## config.mk

```make
export PLATFORM = ihp-sg13g2
export DESIGN_NAME = uart_rx_oversampled_flat
export DESIGN_NICKNAME = d
export VERILOG_FILES = /design/src/rtl/uart_rx_oversampled_if.sv /design/src/rtl/uart_rx_oversampled.sv /design/src/flat_wrapper.sv
export SDC_FILE = /design/constraint.sdc
export NUM_CORES = 1
export LEC_CHECK = 0
export ABC_AREA = 1
export BUFFER_PORTS_ARGS = -buffer_cell sg13g2_buf_2
export CORE_MARGIN = 30
export CORE_UTILIZATION = 40
export DETAILED_ROUTE_END_ITERATION = 8
export PLACE_DENSITY_LB_ADDON = 0.1
export SLEW_MARGIN = 20
export SYNTH_ARGS = -nofsm -noshare
export SYNTH_HDL_FRONTEND = slang
export SYNTH_SLANG_ARGS = --single-unit
```

## constraint.sdc

```tcl
create_clock -name clk -period 1.7 [get_ports clk]
set_input_delay 0.34 -clock clk [delete_from_list [all_inputs] [get_ports clk]]
set_output_delay 0.34 -clock clk [all_outputs]
set_load 0.005 [all_outputs]
```

## src/rtl/uart_rx_oversampled_if.sv

```systemverilog
// Receiver-side bundle: serial line and arm control in, received word, handshake and status out.
interface uart_rx_oversampled_if #(
  parameter int DATA_BITS = 8
);
  logic                 rx;
  logic                 rx_en;
  logic [DATA_BITS-1:0] data_out;
  logic                 data_valid;
  logic                 data_ready;
  logic                 parity_err;
  logic                 frame_err;
  logic                 overrun;
  logic                 busy;

  modport master (
    output rx, rx_en, data_ready,
    input  data_out, data_valid, parity_err, frame_err, overrun, busy
  );

  modport slave (
    input  rx, rx_en, data_ready,
    output data_out, data_valid, parity_err, frame_err, overrun, busy
  );
endinterface

```

## src/rtl/uart_rx_oversampled.sv

```systemverilog
// Oversampling UART receiver: start-bit validation, mid-bit sampling, configurable
// frame format, and a valid/ready output stage with parity, framing and overrun flags.
module uart_rx_oversampled #(
  parameter int DATA_BITS     = 8,
  parameter int OVERSAMPLE    = 16,
  parameter int CLKS_PER_TICK = 27,
  parameter int PARITY_EN     = 0,
  parameter int PARITY_ODD    = 0,
  parameter int STOP_BITS     = 1
) (
  input logic                  clk,
  input logic                  rst,
  uart_rx_oversampled_if.slave bus
);

  localparam int TW = (CLKS_PER_TICK > 1) ? $clog2(CLKS_PER_TICK) : 1;
  localparam int SW = $clog2(OVERSAMPLE);
  localparam int BW = $clog2(DATA_BITS + 1);
  localparam logic [TW-1:0] TICK_LAST = TW'(CLKS_PER_TICK - 1);
  localparam logic [SW-1:0] HALF_LAST = SW'(OVERSAMPLE / 2 - 1);
  localparam logic [SW-1:0] BIT_LAST  = SW'(OVERSAMPLE - 1);
  localparam logic [BW-1:0] DATA_LAST = BW'(DATA_BITS - 1);
  localparam logic [BW-1:0] STOP_LAST = BW'(STOP_BITS - 1);
  localparam logic          ODD       = (PARITY_ODD != 0);

  typedef enum logic [2:0] {IDLE, START, DATA, PARITY, STOP, BREAK_WAIT} state_t;

  state_t               state;
  logic                 rx_m, rx_s, rx_d;
  logic [TW-1:0]        tick_cnt;
  logic [SW-1:0]        samp_cnt;
  logic [BW-1:0]        bit_cnt;
  logic [DATA_BITS-1:0] shreg;
  logic                 par_err, frm_err, done, busy_r;
  logic                 tick, mid, start_det;

  logic [DATA_BITS-1:0] data_q;
  logic                 valid_q, perr_q, ferr_q, ovr_q;

  // Synchroniser flops reset to the idle level so reset never fakes a start edge.
  always_ff @(posedge clk) begin
    if (!rst) begin
      rx_m <= 1'b1;
      rx_s <= 1'b1;
      rx_d <= 1'b1;
    end else begin
      rx_m <= bus.rx;
      rx_s <= rx_m;
      rx_d <= rx_s;
    end
  end

  assign start_det = (state == IDLE) && bus.rx_en && rx_d && !rx_s;
  assign tick      = (tick_cnt == TICK_LAST);
  assign mid       = tick && (samp_cnt == ((state == START) ? HALF_LAST : BIT_LAST));

  always_ff @(posedge clk) begin
    if (!rst || start_det) tick_cnt <= '0;
    else if (tick)         tick_cnt <= '0;
    else                   tick_cnt <= tick_cnt + 1'b1;
  end

  always_ff @(posedge clk) begin
    if (!rst) begin
      state    <= IDLE;
      busy_r   <= 1'b0;
      samp_cnt <= '0;
      bit_cnt  <= '0;
      shreg    <= '0;
      par_err  <= 1'b0;
      frm_err  <= 1'b0;
      done     <= 1'b0;
    end else begin
      done <= 1'b0;
      if (tick) samp_cnt <= mid ? '0 : samp_cnt + 1'b1;
      case (state)
        IDLE: if (start_det) begin
          state    <= START;
          busy_r   <= 1'b1;
          samp_cnt <= '0;
          bit_cnt  <= '0;
          par_err  <= 1'b0;
          frm_err  <= 1'b0;
        end
        START: if (mid) begin
          if (rx_s) begin
            state  <= IDLE;
            busy_r <= 1'b0;
          end else begin
            state <= DATA;
          end
        end
        DATA: if (mid) begin
          shreg <= {rx_s, shreg[DATA_BITS-1:1]};
          if (bit_cnt == DATA_LAST) begin
            bit_cnt <= '0;
            state   <= (PARITY_EN != 0) ? PARITY : STOP;
          end else begin
            bit_cnt <= bit_cnt + 1'b1;
          end
        end
        PARITY: if (mid) begin
          par_err <= ((^shreg) ^ rx_s) != ODD;
          state   <= STOP;
        end
        STOP: if (mid) begin
          frm_err <= frm_err | ~rx_s;
          if (bit_cnt == STOP_LAST) begin
            bit_cnt <= '0;
            done    <= 1'b1;
            // Line still low after the last stop bit: wait for idle so a break never retriggers.
            if (rx_s) begin
              state  <= IDLE;
              busy_r <= 1'b0;
            end else begin
              state <= BREAK_WAIT;
            end
          end else begin
            bit_cnt <= bit_cnt + 1'b1;
          end
        end
        BREAK_WAIT: if (rx_s) begin
          state  <= IDLE;
          busy_r <= 1'b0;
        end
        default: begin
          state  <= IDLE;
          busy_r <= 1'b0;
        end
      endcase
    end
  end

  // Output stage: a completing frame loads only if the slot is empty or being drained this cycle.
  always_ff @(posedge clk) begin
    if (!rst) begin
      data_q  <= '0;
      valid_q <= 1'b0;
      perr_q  <= 1'b0;
      ferr_q  <= 1'b0;
      ovr_q   <= 1'b0;
    end else if (done) begin
      if (!valid_q || bus.data_ready) begin
        data_q  <= shreg;
        perr_q  <= par_err;
        ferr_q  <= frm_err;
        valid_q <= 1'b1;
        ovr_q   <= 1'b0;
      end else begin
        ovr_q <= 1'b1;
      end
    end else if (valid_q && bus.data_ready) begin
      valid_q <= 1'b0;
      ovr_q   <= 1'b0;
    end
  end

  assign bus.data_out   = data_q;
  assign bus.data_valid = valid_q;
  assign bus.parity_err = perr_q;
  assign bus.frame_err  = ferr_q;
  assign bus.overrun    = ovr_q;
  assign bus.busy       = busy_r;

endmodule

```

## src/flat_wrapper.sv

```systemverilog
// flat-port wrapper written by rule: the top's interface ports become plain ports
module uart_rx_oversampled_flat 
#(
  parameter int DATA_BITS     = 8,
  parameter int OVERSAMPLE    = 16,
  parameter int CLKS_PER_TICK = 27,
  parameter int PARITY_EN     = 0,
  parameter int PARITY_ODD    = 0,
  parameter int STOP_BITS     = 1
)
  (clk, rst, bus_rx, bus_rx_en, bus_data_ready, bus_data_out, bus_data_valid, bus_parity_err, bus_frame_err, bus_overrun, bus_busy);
  uart_rx_oversampled_if #(.DATA_BITS(DATA_BITS)) bus_i ();
  input logic clk;
  input logic rst;
  input wire logic [$bits(bus_i.rx)-1:0] bus_rx;
  input wire logic [$bits(bus_i.rx_en)-1:0] bus_rx_en;
  input wire logic [$bits(bus_i.data_ready)-1:0] bus_data_ready;
  output wire logic [$bits(bus_i.data_out)-1:0] bus_data_out;
  output wire logic [$bits(bus_i.data_valid)-1:0] bus_data_valid;
  output wire logic [$bits(bus_i.parity_err)-1:0] bus_parity_err;
  output wire logic [$bits(bus_i.frame_err)-1:0] bus_frame_err;
  output wire logic [$bits(bus_i.overrun)-1:0] bus_overrun;
  output wire logic [$bits(bus_i.busy)-1:0] bus_busy;
  assign bus_i.rx = bus_rx;
  assign bus_i.rx_en = bus_rx_en;
  assign bus_i.data_ready = bus_data_ready;
  assign bus_data_out = bus_i.data_out;
  assign bus_data_valid = bus_i.data_valid;
  assign bus_parity_err = bus_i.parity_err;
  assign bus_frame_err = bus_i.frame_err;
  assign bus_overrun = bus_i.overrun;
  assign bus_busy = bus_i.busy;
  uart_rx_oversampled #(.DATA_BITS(DATA_BITS), .OVERSAMPLE(OVERSAMPLE), .CLKS_PER_TICK(CLKS_PER_TICK), .PARITY_EN(PARITY_EN), .PARITY_ODD(PARITY_ODD), .STOP_BITS(STOP_BITS)) u_core (.clk(clk), .rst(rst), .bus(bus_i));
endmodule
```

==> flow_metrics.tcl, run 1 <==
set metrics [dict create \
    status "completed" \
    endpoint_kind "flop" \
    final-seq-area_sq_um 2107 \
    regToRegStartpoint "u_core.state[2]" \
    min_to "u_core.rx_m" \
    clockRootBuffer "buf_4" \
    slew_viol_final 0 \
    yosysTopAreaCell "dfrbpq_1" \
    critPathLaunch "u_core.state[2]" \
    slowest_stage "nor3_1" \
    drc 0 \
    htreeDepth 3 \
    syn-cell-area_sq_um 3808 \
    grt.overflow.total 0 \
    synth_compound_area_share_pct 13.48 \
    num_io_pins 18 \
    synthMuxAreaShare_pct 0 \
    cts_max_path_buffers 2 \
    wl_per_cell_microns 18.08 \
    synth_flop_cell "dfrbpq_1" \
    hold_class "in -> reg" \
    wl_metal2_microns 3051 \
    die_h_microns 157.6 \
    first_global_vias 1729 \
    synth_seq_area_share_pct 55.31 \
    timing_worst_slew_pin_value_ns 0.2541 \
    synth.top_cell.area_share_pct 55.31 \
    areaGrowthSynthToFinish_pct 17.44 \
    clock_skew_ns 0.003783 \
    row_count 25 \
    routed-wl-metal4_microns 20 \
    fp.coreArea_sq_um 9163 \
    pwr-share-comb_pct 15.3 \
    drv_fanout 0 \
    period_share_pct 89.96 \
    taps 0 \
    viasPerCell 5.128 \
    synth_xor_area_share_pct 4.193 \
    pwr-share-seq_pct 65.3 \
    grt_pass1_wl_microns 9554 \
    ys_types 25 \
    crit_type "reg -> reg" \
    whs_path_depth 2 \
    finalSetupViolCount 0 \
    synth_commonest_cells "dfrbpq_1, a21oi_1, nand2_1, inv_1, o21ai_1" \
    clk_latency_ns 0.23 \
    power.internal_mw 1.752 \
    path_cells "nor3_1 > xnor2_1 > nand3_1 > a22oi_1 > buf_1 > nand2_1 > nand2b_2 > nand2_2 > nor2_2" \
    finalSetupTns_ns 0 \
    worst-r2r-setup-slack_ns 0.17 \
    first_pass_iters 6 \
    dp_hpwl_microns 4586 \
    grtUsageTotal_pct 3.445 \
    n_antenna_cell 0 \
    switching_share_pct 21.01 \
    critPathMaxFanout 8 \
    ant_nets 0 \
    min_from "bus_rx" \
    drive_gt1_share_pct 10.90 \
    antenna_found_initial 0 \
    r2r_end "u_core.bit_cnt[0]" \
    syn_area_per_cell_sq_um 15.80 \
    clk_pin_slew_ns 0.05 \
    yosys_warnings 1 \
    fillers 560 \
    p_leak_nw 305.3 \
    synth_area_leaders "dfrbpq_1, a21oi_1, nand2_1, o21ai_1, nor2_1" \
    dp_cells 307 \
    cts_tree "done" \
    cts.sinks 43 \
    drtIter0Drc 66 \
    layout.nets 323 \
    cts_buffers 9 \
    p_clk_share_pct 19.5 \
    power.density_nw_per_um2 496.1 \
    critPathRequiredTime_ns 1.81 \
    hold_viol_final 0 \
    critical_path_arrival_ns 1.64 \
    ys_seq_elements 43 \
    start_util_pct 41.56 \
    wl_microns 5804 \
    reg2reg_depth 9 \
    post_cts_resized 0 \
    synthSimpleGateAreaFrac_pct 21.53 \
    relSlewSlack_pct 89.87 \
    die_w_microns 157.6 \
    finalNonFillerCells 321 \
    p_switching_uw 466.3 \
    dr_wl_metal3_microns 2731 \
    synth_most_common_cell "dfrbpq_1" \
    multiInputGateArea_sq_um 1493 \
    fmax_mhz 653.9 \
    vias 1646 \
    gp_congestion 0.4732 \
    slowest_delay_ns 0.25 \
    die_area_sq_um 24830 \
    cts_hold_buf 0 \
    max_cap_violations 0 \
    grt_max_degree 9 \
    critPathLaunchType "flop" \
    portBuffers 17 \
    dr.max_layer_used "Metal4" \
    ir_drop_v 0.002940 \
    synth_comb_area_leader "simple AND/OR/NAND/NOR gates" \
    period_minus_slack_ns 1.529 \
    grt_setup_unrepaired "no" \
    cts_setup_buffers 0 \
    syn_inst 241 \
]
==> power by group through the flow <==
stage	clock network, mW	registers, mW	logic, mW
2_1_floorplan	0	1.46	0.270
3_3_place_gp	0	1.47	0.336
3_5_place_dp	0	1.47	0.335
4_1_cts	0.453	1.45	0.336
5_1_grt	0.492	1.45	0.382
6_report	0.432	1.45	0.339
==> cells by family (layout without fill, tap and decap cells) <==
logic type      after synthesis  after routing
simple gates                 97             97
compound gates               56             56
flops                        43             43
buf+inv                      33             71
xor+xnor                     11             11
other cells                   1             43
==> worst max-delay path by stage <==
stage	cells past startpoint	to	slack (ns)
floorplan	8	u_core.bit_cnt[0]	0.43
global placement	9	u_core.bit_cnt[0]	0.19
finish	9	u_core.bit_cnt[0]	0.17
global route	9	u_core.bit_cnt[0]	0.06
detailed placement	9	u_core.bit_cnt[0]	0.21
CTS	9	u_core.bit_cnt[0]	0.19
==> area by class of cell <==
type | count | area share, %
clock buffers | 9 | 2.921
clock inverters | 5 | 0.6085
flip-flops and latches | 43 | 47.10
inverters | 26 | 3.286
repair buffers | 31 | 5.720
tie cells | 43 | 6.978
multi-input cells | 164 | 33.39
==> per-stage QoR <==
stage	worst slack [ns]	total power, mW	area [sq um]	hold WS [ns]	utilization, %
final	0.1707	2.219	4473	0.2629	48.81
after global routing	0.06254	2.322	4473	0.2357	48.81
after CTS	0.1896	2.236	4473	0.2499	48.81
after detailed placement	0.2059	1.801	4315	0.2582	47.09
after global placement	0.1921	1.803	4315	0.2548	47.09
after floorplan	0.4307	1.728	4113	0.2526	-
==> critical path: cells and delay by family (launching register included) <==
kind            cells  cell delay [ns]
xor+xnor            1             0.15
simple gates        6             0.64
flops               1             0.23
compound gates      1             0.18
buf+inv             1             0.21
==> placed cells by master (no fill, tap or decap) <==
cell | Yosys | layout
inv_2 | 3 | 3
buf_2 | 2 | 17
nor2_1 | 21 | 21
buf_1 | 5 | 14
nand2_1 | 29 | 29
a21oi_1 | 32 | 32
nand2_2 | 3 | 3
tiehi | 1 | 43
nand3b_1 | 1 | 1
inv_1 | 23 | 28
nand3_1 | 12 | 12
dfrbpq_1 | 43 | 43
nor2_2 | 1 | 1
and2_1 | 1 | 1
nor3_1 | 12 | 12
xor2_1 | 2 | 2
buf_4 | 0 | 9
nor4_2 | 1 | 1
nand2b_2 | 1 | 1
a21o_1 | 1 | 1
nand4_1 | 1 | 1
a22oi_1 | 1 | 1
o21ai_1 | 22 | 22
nor2b_1 | 7 | 7
nand2b_1 | 7 | 7
xnor2_1 | 9 | 9
==> registers in the layout, indices dropped and copies added, names as in the netlist, 3 cells and up <==
register             flops
u_core.bus.data_out      8
u_core.shreg             8
u_core.tick_cnt          5
u_core.bit_cnt           4
u_core.samp_cnt          4
u_core.state             3
==> per-layer routing <==
metal,global-route usage [%],vias to the layer above
Metal2,8.159,699
Metal3,5.857,7
Metal5,0,-
Metal4,0,0
Metal1,-,940
Power figures use the tool's default switching activity.
==> run 2, diff against run 1 <==
Clock period 1.7 ns to 1.5 ns, I/O delays scaled along.
==> flow_metrics.tcl, run 2 (same netlist as run 1, synthesis figures left out) <==
set metrics [dict create \
    clk_latency_ns 0.23 \
    critPathRequiredTime_ns 1.61 \
    dr.max_layer_used "Metal5" \
    grt_pass1_wl_microns 9511 \
    endpoint_kind "flop" \
    reg2reg_depth 12 \
    worst-r2r-setup-slack_ns 0.13 \
    wl_microns 5879 \
    slowest_delay_ns 0.19 \
    dp_hpwl_microns 4523 \
    power.density_nw_per_um2 557.4 \
    routed-wl-metal4_microns 69 \
    antenna_found_initial 0 \
    clockRootBuffer "buf_4" \
    dr_wl_metal3_microns 2698 \
    start_util_pct 41.56 \
    finalSetupTns_ns 0 \
    ir_drop_v 0.004133 \
    drtIter0Drc 37 \
    gp_congestion 0.4678 \
    crit_type "reg -> reg" \
    min_to "u_core.rx_m" \
    layout.nets 329 \
    first_global_vias 1726 \
    vias 1686 \
    clock_skew_ns 0.004289 \
    num_io_pins 18 \
    mostFrequentLayoutCells "dfrbpq_1, tiehi, a21oi_1" \
    grt_max_degree 9 \
    max_cap_violations 0 \
    hold_ws_ns 0.2282 \
    critical_path_arrival_ns 1.48 \
    die_h_microns 157.6 \
    die_w_microns 157.6 \
    n_antenna_cell 0 \
    grtUsageTotal_pct 3.433 \
    grt.overflow.total 0 \
    regToRegStartpoint "u_core.tick_cnt[2]" \
    p_leak_nw 301.8 \
    drc 0 \
    cts_buffers 9 \
    timing_worst_slew_pin_value_ns 0.2487 \
    row_count 25 \
    critPathLaunchType "flop" \
    fmax_mhz 731.2 \
    drive_gt1_share_pct 11.31 \
    ant_nets 0 \
    wl_metal2_microns 3097 \
    taps 0 \
    cts_hold_buf 0 \
    slowest_stage "dfrbpq_1" \
    path_cells "inv_2 > nand3_1 > nor4_2 > nand3_1 > buf_1 > inv_2 > nand2_2 > nand2_2 > nand2_1 > nand2b_2 > nand2_2 > nor2_2" \
    wl_per_cell_microns 17.98 \
    period_share_pct 91.17 \
    r2r_end "u_core.bit_cnt[0]" \
    cpMostUsedCell "nand2_2" \
    critPathMaxFanout 6 \
    min_from "bus_rx" \
    grt_setup_unrepaired "no" \
    viasPerCell 5.156 \
    die_area_sq_um 24830 \
    cts_tree "done" \
    finalSetupViolCount 0 \
    hold_class "in -> reg" \
    fillers 559 \
    whs_path_depth 2 \
    relSlewSlack_pct 90.08 \
    areaGrowthSynthToFinish_pct 18.82 \
    cts_max_path_buffers 2 \
    first_pass_iters 4 \
    slew_viol_final 0 \
    htreeDepth 3 \
    status "completed" \
    period_minus_slack_ns 1.368 \
    clk_pin_slew_ns 0.04 \
    fp.coreArea_sq_um 9163 \
    hold_viol_final 0 \
    drv_fanout 0 \
    portBuffers 17 \
    cts.sinks 43 \
]
[run 2: cell types whose count changed in the layout (fill, tap and decap cells not counted), sizes merged]
cell / previous run / this run
buf: 40 / 46
[run 2: cell type report]
type | instances | area [sq um] | share of cell area, %
clock inverters | 5 | 27.22 | 0.6014
flip-flops and latches | 43 | 2107 | 46.55
inverters | 26 | 147.0 | 3.248
multi-input cells | 164 | 1501 | 33.16
repair buffers | 37 | 301.2 | 6.656
clock buffers | 9 | 130.6 | 2.887
tie cells | 43 | 312.1 | 6.897
[run 2: through the flow]
step / instance area [sq um] / instances / power, mW / util [%] / setup slack [ns]
finish: 4525 / 327 / 2.523 / 49.39 / 0.1324
global route: 4525 / 327 / 2.643 / 49.39 / 0.003858
CTS: 4502 / 325 / 2.538 / 49.13 / 0.04577
detailed placement: 4344 / 311 / 2.044 / 47.41 / 0.06366
global placement: 4344 / 311 / 2.047 / 47.41 / 0.1457
floorplan: 4113 / 283 / 1.958 / - / 0.2307
[run 2: worst max-delay path by stage]
stage	start	endpoint	slack, ns	cells after the start
2_1_floorplan	u_core.state[2]	u_core.bit_cnt[0]	0.23	8
3_3_place_gp	u_core.state[0]	u_core.shreg[5]	0.15	10
3_5_place_dp	u_core.state[0]	u_core.bit_cnt[0]	0.06	10
4_1_cts	u_core.state[0]	u_core.bit_cnt[0]	0.05	10
5_1_grt	u_core.tick_cnt[2]	u_core.bit_cnt[0]	0.004	12
6_report	u_core.tick_cnt[2]	u_core.bit_cnt[0]	0.13	12
[run 2: routing by layer]
| layer | global-route usage (%) | up-vias |
|---|---|---|
| Metal5 | 0 | - |
| Metal4 | 0 | 3 |
| Metal3 | 5.756 | 12 |
| Metal2 | 8.233 | 724 |
| Metal1 | - | 947 |
[run 2: report_power, final]
part / internal, mW / switching (mW)
Combinational: 0.150 / 0.248
Sequential: 1.61 / 0.0252
Clock: 0.230 / 0.256
Total: 1.99 / 0.530
[run 2: repair_timing]
action / CTS / global route
endpoints found under the setup margin: 0 / 16
setup buffers: 0 / 2
resized for setup: 0 / 2
hold endpoints to repair: 0 / 0
[run 2: worst max-delay path, delay by kind of cell, from the launching register on]
kind	cells	cell delay, ns
AND/OR/NAND/NOR	9	0.86
flip-flops	1	0.19
buffers and inverters	3	0.19
==> run 3, diff against run 2 <==
Settings changed: CTS_BUF_LIST set to sg13g2_buf_16.
==> flow_metrics.tcl, run 3 (same netlist as run 1, synthesis figures left out) <==
set metrics [dict create \
    status "completed" \
    clockRootBuffer "buf_16" \
    mostFrequentLayoutCells "dfrbpq_1, tiehi, a21oi_1" \
    grt_pass1_wl_microns 9525 \
    first_global_vias 1718 \
    row_count 25 \
    critPathLaunchType "flop" \
    cts_buffers 9 \
    ir_drop_v 0.003812 \
    ant_nets 0 \
    finalNonFillerCells 327 \
    antenna_found_initial 0 \
    drc 0 \
    gp_congestion 0.4678 \
    cts_tree "done" \
    finalSetupTns_ns 0 \
    grtUsageTotal_pct 3.478 \
    finalPower_mw 3.284 \
    fin_area_sq_um 4803 \
    clk_pin_slew_ns 0.02 \
    slew_viol_final 0 \
    slowest_stage "nand3_1" \
    critPathRequiredTime_ns 1.54 \
    grt_setup_unrepaired "no" \
    cts.sinks 43 \
    p_leak_nw 295.1 \
    areaGrowthSynthToFinish_pct 26.11 \
    cpMostUsedCell "nand2_2" \
    placed_cell_area_sq_um 4344 \
    start_util_pct 41.56 \
    wl_per_cell_microns 17.97 \
    die_h_microns 157.6 \
    n_antenna_cell 0 \
    grt.overflow.total 0 \
    cts_hold_buf 0 \
    htreeDepth 3 \
    dr_wl_metal3_microns 2722 \
    period_share_pct 90.73 \
    critical_path_arrival_ns 1.40 \
    drv_fanout 0 \
    slowest_delay_ns 0.19 \
    viasPerCell 5.187 \
    critPathLaunch "u_core.tick_cnt[2]" \
    dp_cells 311 \
    fmax_mhz 734.8 \
    regToRegStartpoint "u_core.tick_cnt[2]" \
    max_cap_violations 0 \
    first_pass_iters 4 \
    hold_viol_final 0 \
    fp.coreArea_sq_um 9163 \
    finalSetupViolCount 0 \
    clk_latency_ns 0.16 \
    worst-path-buf-inv 3 \
    critPathMaxFanout 6 \
    path_cells "inv_2 > nand3_1 > nor4_2 > nand3_1 > buf_1 > inv_2 > nand2_2 > nand2_2 > nand2_1 > nand2b_2 > nand2_2 > nor2_2" \
    cp_top_family "simple AND/OR/NAND/NOR gates" \
    grt_max_degree 9 \
    crit_type "reg -> reg" \
    die_area_sq_um 24830 \
    cts_max_path_buffers 2 \
    wl_metal2_microns 3103 \
    portBuffers 17 \
    period_minus_slack_ns 1.361 \
    hold_ws_ns 0.2666 \
    timing_worst_slew_pin_value_ns 0.2365 \
    vias 1696 \
    wl_microns 5875 \
    clock_skew_ns 0.002459 \
    hold_class "reg -> reg" \
    relSlewSlack_pct 90.57 \
    endpoint_kind "flop" \
    min_from "u_core.rx_m" \
    dp_hpwl_microns 4523 \
    routed-wl-metal4_microns 49 \
    power.density_nw_per_um2 683.7 \
    num_io_pins 18 \
    layout.nets 329 \
    drtIter0Drc 43 \
    taps 0 \
    die_w_microns 157.6 \
    drive_gt1_share_pct 11.31 \
]
-- run 3: cell count changes in the layout (fill, tap and decap cells not counted) --
cell | before | now
buf_16 | 0 | 9
buf_4 | 9 | 0
-- run 3: final timing paths --
path	endpoint	slack [ns]	cells past startpoint
max reg2reg	u_core.bit_cnt[0]	0.14	12
min	u_core.rx_s	0.27	1
max	u_core.bit_cnt[0]	0.14	12
min reg2reg	u_core.rx_s	0.27	1
-- run 3: final cells by class --
| type | count | area [sq um] |
|---|---|---|
| tie | 43 | 312.1 |
| multi-input combinational | 164 | 1501 |
| clock buffer | 9 | 408.2 |
| fill | 531 | 4360 |
| clock inverter | 5 | 27.22 |
| sequential | 43 | 2107 |
| timing repair buffer | 37 | 301.2 |
| inverter | 26 | 147.0 |
-- run 3: routing by layer --
metal	part of all wire (%)	vias to the layer above	track usage [%]
Metal5	0	-	0
Metal4	0.83	0	0
Metal3	46	12	5.756
Metal2	53	733	8.437
Metal1	-	951	-
-- run 3: report_power, final --
part	switching, mW	total, mW	internal [mW]
Sequential	0.0251	1.65	1.62
Clock	0.360	1.24	0.880
Combinational	0.247	0.397	0.150
-- run 3: worst register-to-register path, stage by stage (launching register included) --
cell      delay, ns
dfrbpq_1       0.18
inv_2          0.03
nand3_1        0.13
nor4_2         0.14
nand3_1        0.19
buf_1          0.12
inv_2          0.04
nand2_2        0.07
nand2_2        0.08
nand2_1        0.11
nand2b_2       0.05
nand2_2        0.05
nor2_2         0.04
-- run 3: timing repair --
action,CTS,global route
endpoints found under the setup margin,0,16
hold endpoints to repair,0,0
setup buffers,0,2
gates resized for setup,0,2
-- run 3: through the flow --
stage / setup WS (ns) / util [%]
final: 0.1390 / 52.42
after global routing: 0.01435 / 52.42
after CTS: 0.05591 / 52.16
after detailed placement: 0.06366 / 47.41
after global placement: 0.1457 / 47.41
after floorplan: 0.2307 / -
